File: src/rtl/mem_read_arbiter_if.sv
// Bundle of the requester, memory read port and status signals of mem_read_arbiter.
// slave = arbiter side; master = core requesters plus memory model side.
interface mem_read_arbiter_if #(
   parameter int AW = 32,
   parameter int DW = 32
);
   logic          arb_en;
   logic          req0;
   logic [AW-1:0] addr0;
   logic          ack0;
   logic [DW-1:0] rdata0;
   logic          req1;
   logic [AW-1:0] addr1;
   logic          ack1;
   logic [DW-1:0] rdata1;
   logic          m_rrdy;
   logic [AW-1:0] m_raddr;
   logic          m_rvld;
   logic [DW-1:0] m_rdata;
   logic          busy;

   modport slave (
      input  arb_en, req0, addr0, req1, addr1, m_rvld, m_rdata,
      output ack0, rdata0, ack1, rdata1, m_rrdy, m_raddr, busy
   );

   modport master (
      output arb_en, req0, addr0, req1, addr1, m_rvld, m_rdata,
      input  ack0, rdata0, ack1, rdata1, m_rrdy, m_raddr, busy
   );
endinterface

File: src/rtl/mem_read_arbiter.sv
// Shares one memory read port between instruction fetch (port 0) and loads (port 1).
// Define MEM_ARB_RR_EN for round-robin tie-breaking; default build is fixed priority, port 1 wins.
//
// state | meaning
// IDLE  | no read outstanding; a new grant may be issued when arb_en
// BUSY  | m_rrdy held with the winner's address, waiting for m_rvld
module mem_read_arbiter #(
   parameter int AW = 32,
   parameter int DW = 32
) (
   input  logic              clk,
   input  logic              rstn,
   mem_read_arbiter_if.slave bus
);
   typedef enum logic {IDLE = 1'b0, BUSY = 1'b1} state_t;

   state_t        state;
   state_t        state_d;
   logic          grant;
   logic          grant_d;
   logic          last_grant;
   logic          last_grant_d;
   logic          rrdy;
   logic          rrdy_d;
   logic          pick;
   logic [AW-1:0] raddr;
   logic [AW-1:0] raddr_d;
   logic [DW-1:0] rdata;

`ifdef MEM_ARB_RR_EN
   always_comb begin
      pick = bus.req1;
      if (bus.req0 && bus.req1)
         pick = ~last_grant;
   end
`else
   // last_grant is still tracked so both builds share one state register set
   logic unused_last_grant;
   assign unused_last_grant = last_grant;

   always_comb begin
      pick = bus.req1;
   end
`endif

   always_ff @(posedge clk) begin
      if (!rstn) begin
         state      <= IDLE;
         grant      <= 1'b0;
         last_grant <= 1'b1;
         rrdy       <= 1'b0;
         raddr      <= '0;
      end else begin
         state      <= state_d;
         grant      <= grant_d;
         last_grant <= last_grant_d;
         rrdy       <= rrdy_d;
         raddr      <= raddr_d;
      end
   end

   always_comb begin
      state_d      = state;
      grant_d      = grant;
      last_grant_d = last_grant;
      rrdy_d       = rrdy;
      raddr_d      = raddr;
      case (state)
         IDLE: begin
            if (bus.arb_en && (bus.req0 || bus.req1)) begin
               state_d      = BUSY;
               grant_d      = pick;
               last_grant_d = pick;
               rrdy_d       = 1'b1;
               raddr_d      = pick ? bus.addr1 : bus.addr0;
            end
         end
         BUSY: begin
            if (bus.m_rvld) begin
               state_d = IDLE;
               rrdy_d  = 1'b0;
            end
         end
         default: state_d = IDLE;
      endcase
   end

   // acks are gated by BUSY so a stray m_rvld while idle is never forwarded
   assign bus.busy    = (state == BUSY);
   assign bus.ack0    = (state == BUSY) & bus.m_rvld & ~grant;
   assign bus.ack1    = (state == BUSY) & bus.m_rvld & grant;
   assign rdata       = bus.m_rdata;
   assign bus.rdata0  = rdata;
   assign bus.rdata1  = rdata;
   assign bus.m_rrdy  = rrdy;
   assign bus.m_raddr = raddr;
endmodule
File: src/flat_wrapper.sv
// flat-port wrapper written by rule: the top's interface ports become plain ports
module mem_read_arbiter_flat 
#(
   parameter int AW = 32,
   parameter int DW = 32
)
  (clk, rstn, bus_arb_en, bus_req0, bus_addr0, bus_req1, bus_addr1, bus_m_rvld, bus_m_rdata, bus_ack0, bus_rdata0, bus_ack1, bus_rdata1, bus_m_rrdy, bus_m_raddr, bus_busy);
  mem_read_arbiter_if #(.AW(AW), .DW(DW)) bus_i ();
  input  logic clk;
  input  logic rstn;
  input wire logic [$bits(bus_i.arb_en)-1:0] bus_arb_en;
  input wire logic [$bits(bus_i.req0)-1:0] bus_req0;
  input wire logic [$bits(bus_i.addr0)-1:0] bus_addr0;
  input wire logic [$bits(bus_i.req1)-1:0] bus_req1;
  input wire logic [$bits(bus_i.addr1)-1:0] bus_addr1;
  input wire logic [$bits(bus_i.m_rvld)-1:0] bus_m_rvld;
  input wire logic [$bits(bus_i.m_rdata)-1:0] bus_m_rdata;
  output wire logic [$bits(bus_i.ack0)-1:0] bus_ack0;
  output wire logic [$bits(bus_i.rdata0)-1:0] bus_rdata0;
  output wire logic [$bits(bus_i.ack1)-1:0] bus_ack1;
  output wire logic [$bits(bus_i.rdata1)-1:0] bus_rdata1;
  output wire logic [$bits(bus_i.m_rrdy)-1:0] bus_m_rrdy;
  output wire logic [$bits(bus_i.m_raddr)-1:0] bus_m_raddr;
  output wire logic [$bits(bus_i.busy)-1:0] bus_busy;
  assign bus_i.arb_en = bus_arb_en;
  assign bus_i.req0 = bus_req0;
  assign bus_i.addr0 = bus_addr0;
  assign bus_i.req1 = bus_req1;
  assign bus_i.addr1 = bus_addr1;
  assign bus_i.m_rvld = bus_m_rvld;
  assign bus_i.m_rdata = bus_m_rdata;
  assign bus_ack0 = bus_i.ack0;
  assign bus_rdata0 = bus_i.rdata0;
  assign bus_ack1 = bus_i.ack1;
  assign bus_rdata1 = bus_i.rdata1;
  assign bus_m_rrdy = bus_i.m_rrdy;
  assign bus_m_raddr = bus_i.m_raddr;
  assign bus_busy = bus_i.busy;
  mem_read_arbiter #(.AW(AW), .DW(DW)) u_core (.clk(clk), .rstn(rstn), .bus(bus_i));
endmodule
File: config.mk
export PLATFORM = ihp-sg13g2
export DESIGN_NAME = mem_read_arbiter_flat
export DESIGN_NICKNAME = d
export VERILOG_FILES = /design/src/rtl/mem_read_arbiter_if.sv /design/src/rtl/mem_read_arbiter.sv /design/src/flat_wrapper.sv
export SDC_FILE = /design/constraint.sdc
export NUM_CORES = 1
export LEC_CHECK = 0
export ABC_AREA = 1
export BUFFER_PORTS_ARGS = -buffer_cell sg13g2_buf_4
export CAP_MARGIN = 15
export CORE_ASPECT_RATIO = 2
export CORE_MARGIN = 22
export CORE_UTILIZATION = 50
export CTS_BUF_LIST = sg13g2_buf_8
export DETAILED_ROUTE_END_ITERATION = 10
export GPL_TIMING_DRIVEN = 0
export PLACE_DENSITY = 0.89
export SLEW_MARGIN = 0
export SYNTH_ARGS = -nofsm -noshare
export SYNTH_HDL_FRONTEND = slang
export SYNTH_SLANG_ARGS = --single-unit
File: constraint.sdc
create_clock -name clk -period 2.3 [get_ports clk]
set_input_delay 0 -clock clk [delete_from_list [all_inputs] [get_ports clk]]
set_output_delay 0 -clock clk [all_outputs]
set_load 0.02 [all_outputs]
==> summary.txt, run 1 <==
STA
  • Clk_skew: 1.79 ps
  • Pins over their fanout limit: 0
  • Worst slew margin relative to its limit: slightly below 90%
  • Slew Viols, Final: 0
  • Final worst slack: 1090 ps
  • Worst Max-Slew Pin Slew: 280 ps
  • Final hold violation count: 0
  • Tmin final: 1210 ps
  • Highest clock rate: 829 MHz
  • Fin Setup TNS: 0 ps
  • RSZ-0062 raised after global routing: false
  • Final cycle utilization of the critical path: 52.5%
  • Final setup violating endpoints: 0

Final layout
  • Area growth from synthesis to layout: 58.0%
  • Nets: 790
  • Number of diodes: 0
  • Fraction of layout cells with a size suffix above 1: 44.1%
  • Commonest non-fill, non-tap cell in the layout: sg13g2_buf_4
  • Sequential cell area in the final layout: 1710 um2
  • Count of placed standard cells in the final layout, fillers left out: between 600 and 700
  • Number of fill cells in the layout: 469
  • Most frequent cells in the layout: sg13g2_buf_4, sg13g2_inv_1, sg13g2_buf_1
  • Final core area utilization: 80.1%
  • Area taken by multi-input logic gates: around 2200 um2

Drt
  • Sum of Metal4 wire segment lengths after detailed routing: 525 um
  • Routed Wire Length: 15.9 mm
  • Number of detailed-routing iterations run before antenna repair: 4
  • Total DRC errors in the routed layout: 0
  • Vias: between 2k and 3k
  • WL Metal3: 5.99 mm
  • Vias/cell: 4.28
  • Final routed wire length divided by cell count: 23.0 um
  • Number of nets with antenna violations after detailed routing: 0
  • Wire length on Metal2: approximately 9.4 mm
  • Detailed Route Iter0 Violations: 146

Clock tree
  • Clock transition at the register clock pins on the worst setup and hold paths after CTS: 30 ps
  • Post-CTS Resized: 0
  • Later-pin clock latency in the skew report: 170 ps
  • Number of levels in the clock H-tree: 3
  • Total clock sinks: 35
  • TritonCTS clock tree: built
  • Number of buffers added for setup after CTS: 0
  • Total of hold buffers inserted after clock tree synthesis: 0
  • Clock tree buffer depth: 2
  • Clock tree root driver cell: sg13g2_buf_8
  • Clock buffer count from CTS: 9

Yosys
  • Biggest area consumer among synthesized cells: sg13g2_dfrbpq_1
  • Flops & latches, synth: 35
  • Cell variety after synth: 17
  • Mean instance size in the synthesized netlist: 11.4 um2
  • Synth top area cells: sg13g2_dfrbpq_1, sg13g2_nand2_2, sg13g2_inv_1, sg13g2_nor2_1, sg13g2_buf_1
  • Warnings from Yosys: 1
  • Fraction of the yosys area taken by sequential cells: 32.7%
  • Post-synth design cell area: 5250 um2
  • Flip-flop cell with the highest count after synthesis: sg13g2_dfrbpq_1
  • Proportion of netlist area held by the largest area contributor: 32.7%
  • Cell count after synthesis: 459

Worst setup path
  • Arrival time worst endpoint: about 1300 ps
  • Worst Setup End Kind: register
  • CP max FO: 8
  • Critical setup path kind: reg -> reg
  • Critical path data required time: 2350 ps
  • Worst Setup Start Kind: register

Power
  • Maximum vdd ir drop: 2.26 mV
  • Overall power of the completed layout: 1.90 mW
  • Power per cell area: between 200 and 250 nW/um2
  • Static Leak: 208 nW

Placed design
  • Detailed placer's ending HPWL: 14.5 mm
  • Setup slack after placement: between 1000 and 1500 ps
  • Routability congestion estimate: 0.648
  • Placed cell count: 677
  • Number of I/O port buffers: 168

Status
  • Result of the run: completed

Floorplan
  • Area of the core: approximately 10000 um2
  • Boundary Pins: 202
  • Number of tap cells added at floorplan: 0
  • Effective utilization at floorplan: 50.7%
  • Height of the chip: 189 um
  • Horizontal die dimension: ~120 um
  • Die Outline Area: 22000 um2
  • Row count: 38

GRT
  • Global Route Usage Sum: 10.1%
  • First-pass GRT wire length: approximately 23 mm
  • Number of global-route vias before repair: 2798
  • Antenna violations before repair: 0
  • Total congestion overflow after global routing: 0
  • Pin count of the biggest net entering global routing: 9

Worst hold path
  • Min-delay worst type: in -> reg

Job
  • MaxCap Viol Count: 0
[final timing paths]
kind	from	slack (ps)	end	depth (start not counted)
worst max-delay path	u_core.bus.busy	1090	u_core.bus.m_raddr[5]	7
worst min-delay path	rstn	60	u_core.bus.m_raddr[14]	3
worst max register to register	u_core.bus.busy	1090	u_core.bus.m_raddr[5]	7
worst min register to register	u_core.bus.m_rrdy	310	u_core.bus.m_rrdy	2
[where the power goes]
part,internal (mW),switching [mW]
logic,0.279,0.252
registers,0.885,0.0177
clock network,0.293,0.176
[state kept, by name, indices dropped and copies added (netlist names)]
register and count:
u_core.bus.m_raddr 32, u_core.bus.busy 1, u_core.bus.m_rrdy 1, u_core.grant 1
[metrics by stage]
step / area [um2] / hold WS, ps
4_1_cts: 8290 / 51.6
2_1_floorplan: 5490 / 91.4
5_1_grt: 8290 / 61.2
3_3_place_gp: 7930 / 132
3_5_place_dp: 8050 / 133
6_report: 8290 / 59.0
[logic make-up after synthesis]
group	share of synthesized area, %
other cells	0.138
buf+inv	24.9
simple gates	41.9
compound gates	0.346
flops	32.7
[Yosys cell counts (2+ instances only)]
cell / number
sg13g2_inv_1: 99
sg13g2_a21oi_1: 2
sg13g2_buf_4: 3
sg13g2_nor2b_2: 28
sg13g2_nand2_1: 56
sg13g2_nor2_1: 65
sg13g2_buf_8: 8
sg13g2_nor2b_1: 8
sg13g2_buf_2: 6
sg13g2_nor2_2: 3
sg13g2_dfrbpq_1: 35
sg13g2_buf_1: 64
sg13g2_nand2_2: 78
[layer usage]
layer	GRT usage, %	part of all wire, %	vias up
Metal1	-	-	1666
Metal2	29.3	59	1239
Metal3	12.7	38	53
Metal4	0.542	3.3	0
Metal5	0	0	-
[cell type report]
type                       count  share of cell area (%)
buffer                        81                    9.07
inverter                     101                    6.72
tie                           35                    3.07
clock buffer                   9                    2.56
timing repair buffer         184                    30.8
multi-input combinational    241                    26.7
sequential                    35                    20.7
clock inverter                 5                   0.328
[worst max-delay path, cell delays in order (launching register included)]
cell	delay [ps]
sg13g2_dfrbpq_1	240
sg13g2_inv_4	40
sg13g2_nand2_2	40
sg13g2_nor2_2	170
sg13g2_buf_8	140
sg13g2_buf_1	240
sg13g2_nand2_2	110
sg13g2_nor2b_2	100
Power figures use the tool's default switching activity.
==> run 2: changes to the inputs <==
--- a/config.mk
+++ b/config.mk
@@ -10,11 +10,11 @@
 export CAP_MARGIN = 15
 export CORE_ASPECT_RATIO = 2
 export CORE_MARGIN = 22
-export CORE_UTILIZATION = 50
+export CORE_UTILIZATION = 42
 export CTS_BUF_LIST = sg13g2_buf_8
 export DETAILED_ROUTE_END_ITERATION = 10
 export GPL_TIMING_DRIVEN = 0
-export PLACE_DENSITY = 0.89
+export PLACE_DENSITY = 0.79
 export SLEW_MARGIN = 0
 export SYNTH_ARGS = -nofsm -noshare
 export SYNTH_HDL_FRONTEND = slang
==> constraint.sdc (replaced) <==
create_clock -name clk -period 1.1 [get_ports clk]
set_input_delay 0 -clock clk [delete_from_list [all_inputs] [get_ports clk]]
set_output_delay 0 -clock clk [all_outputs]
set_load 0.02 [all_outputs]
==> run 2 against run 1 <==
Effect of this change: maximum frequency grew 19%; final cell count is 0.58% higher; cell area rose by 0.74%.
==> summary.txt, run 2 (synthesized netlist as in run 1, its figures left out) <==
STA
  • Final cycle utilization of the critical path: 92.2%
  • Pins over their fanout limit: 0
  • Highest clock rate: 986 MHz
  • Worst slew margin relative to its limit: about nine tenths
  • Tmin final: between 1000 and 1500 ps
  • Clk_skew: around 2.7 ps
  • Fin Setup TNS: 0 ps
  • Final setup violating endpoints: 0
  • Slew Viols, Final: 0
  • Hold Slack: 53.8 ps
  • RSZ-0062 raised after global routing: false
  • Final hold violation count: 0
  • Final worst slack: ~85 ps
  • Worst Max-Slew Pin Slew: 273 ps

Final layout
  • Commonest non-fill, non-tap cell in the layout: sg13g2_buf_4
  • Area taken by multi-input logic gates: 2220 um2
  • Flip-flop count of the largest register after layout: 32
  • Sequential cell area in the final layout: 1710 um2
  • Number of fill cells in the layout: 662
  • Number of diodes: 0
  • Count of placed standard cells in the final layout, fillers left out: 695
  • Fraction of layout cells with a size suffix above 1: 44.9%
  • Post-Layout Inst Area: 8350 um2
  • Area growth from synthesis to layout: 59.1%
  • Most frequent cells in the layout: sg13g2_buf_4, sg13g2_inv_1, sg13g2_nand2_2
  • Nets: slightly below 800
  • Final core area utilization: roughly 68%

Worst setup path
  • Worst Setup End Kind: register
  • Arrival time worst endpoint: about 1100 ps
  • Critical setup path kind: reg -> reg
  • Critical-path cell with the highest stage delay: sg13g2_dfrbpq_1
  • Cell breakdown of the critical path: inv_4 > nand2_2 > nor2_2 > buf_8 > buf_2 > nand2_2 > nor2b_2
  • Critical path data required time: 1160 ps
  • CP bufs+invs: 3
  • Slowest cell delay on critical path: between 200 and 250 ps
  • Cell family contributing the most delay on the critical path: simple AND/OR/NAND/NOR gates
  • Library cell appearing most often on the critical path: sg13g2_nand2_2
  • CP max FO: 8
  • Worst Setup Start Kind: register

Drt
  • WL Metal3: 6.54 mm
  • Wire length on Metal2: 9.21 mm
  • Sum of Metal4 wire segment lengths after detailed routing: 173 um
  • Number of nets with antenna violations after detailed routing: 0
  • Number of detailed-routing iterations run before antenna repair: 4
  • Total DRC errors in the routed layout: 0
  • Final routed wire length divided by cell count: 22.9 um
  • Vias: a little under 3k
  • Vias/cell: approximately 4.2
  • Routed Wire Length: 15.9 mm
  • Detailed Route Iter0 Violations: 100

Power
  • Switching power total: between 0.9 and 1 mW
  • Net Sw Frac: between 20% and 30%
  • Power per cell area: 477 nW/um2
  • Maximum vdd ir drop: between 15 and 20 mV
  • Internal power: 3.06 mW
  • Overall power of the completed layout: 3.98 mW
  • Static Leak: 312 nW
  • Share of power burned in combinational logic: 28.1%
  • Clock network fraction of total power: roughly a quarter
  • Portion of total power attributed to sequential cells: 47.3%

Placed design
  • Number of I/O port buffers: 168
  • Detailed placer's ending HPWL: 14.5 mm
  • Routability congestion estimate: roughly 0.73
  • Setup slack after placement: -86.0 ps
  • Placed standard-cell area: 8050 um2
  • Placed cell count: 677

Floorplan
  • Die Outline Area: 24900 um2
  • Effective utilization at floorplan: 43.0%
  • Number of tap cells added at floorplan: 0
  • Horizontal die dimension: around 120 um
  • Boundary Pins: 202
  • Height of the chip: 202 um
  • Area of the core: 12200 um2
  • Row count: 41

Clock tree
  • Clock buffer count from CTS: 9
  • Clock tree root driver cell: sg13g2_buf_8
  • Clock tree buffer depth: 2
  • Total clock sinks: 35
  • Number of levels in the clock H-tree: 3
  • Later-pin clock latency in the skew report: around 170 ps
  • Total of hold buffers inserted after clock tree synthesis: 0
  • TritonCTS clock tree: built
  • Clock transition at the register clock pins on the worst setup and hold paths after CTS: roughly 30 ps

GRT
  • First-pass GRT wire length: between 20 and 25 mm
  • Total congestion overflow after global routing: 0
  • Number of global-route vias before repair: ~2.9k
  • Pin count of the biggest net entering global routing: 9
  • Global Route Usage Sum: 8.91%
  • Antenna violations before repair: 0

Status
  • Result of the run: completed

Worst hold path
  • Min-delay worst type: in -> reg

Job
  • MaxCap Viol Count: 0
run 2: layout make-up:
type | instances | share of cell area (%)
clock inverter | 5 | 0.326
clock buffer | 9 | 2.54
tie | 35 | 3.04
multi-input combinational | 241 | 26.5
timing repair buffer | 188 | 31.3
sequential | 35 | 20.5
buffer | 81 | 9.00
inverter | 101 | 6.67
run 2: metal layers:
metal	vias up	track usage, %	part of all wire (%)
Metal1	1674	-	-
Metal3	36	12.9	41
Metal4	0	0	1.1
Metal2	1198	24.1	58
Metal5	-	0	0
run 2: power by group through the flow:
stage	clock, mW	sequential [mW]	combinational [mW]
finish	0.978	1.89	1.12
global placement	0	1.90	1.07
detailed placement	0	1.90	1.12
global route	1.06	1.89	1.21
floorplan	0	1.95	0.547
CTS	1.00	1.89	1.13
run 2: path summary, 6_finish.rpt:
path,from,to,slack [ps],depth (start not counted)
max,u_core.bus.busy,u_core.bus.m_raddr[22],90,7
min,bus_m_rvld,u_core.bus.busy,50,3
max reg2reg,u_core.bus.busy,u_core.bus.m_raddr[22],90,7
min reg2reg,u_core.bus.m_rrdy,u_core.bus.m_rrdy,320,2
run 2: repair_timing:
item | CTS | global route
endpoints found under the setup margin | 27 | 21
endpoints found under the hold margin | 0 | 0
gates resized for setup | 6 | 1
pin swaps | 1 | 2
setup buffers | 2 | 2
run 2: tightest hold or removal path, cell delays in order:
cell and delay (ps):
sg13g2_buf_4 70, sg13g2_nand2b_1 70, sg13g2_a21oi_1 60
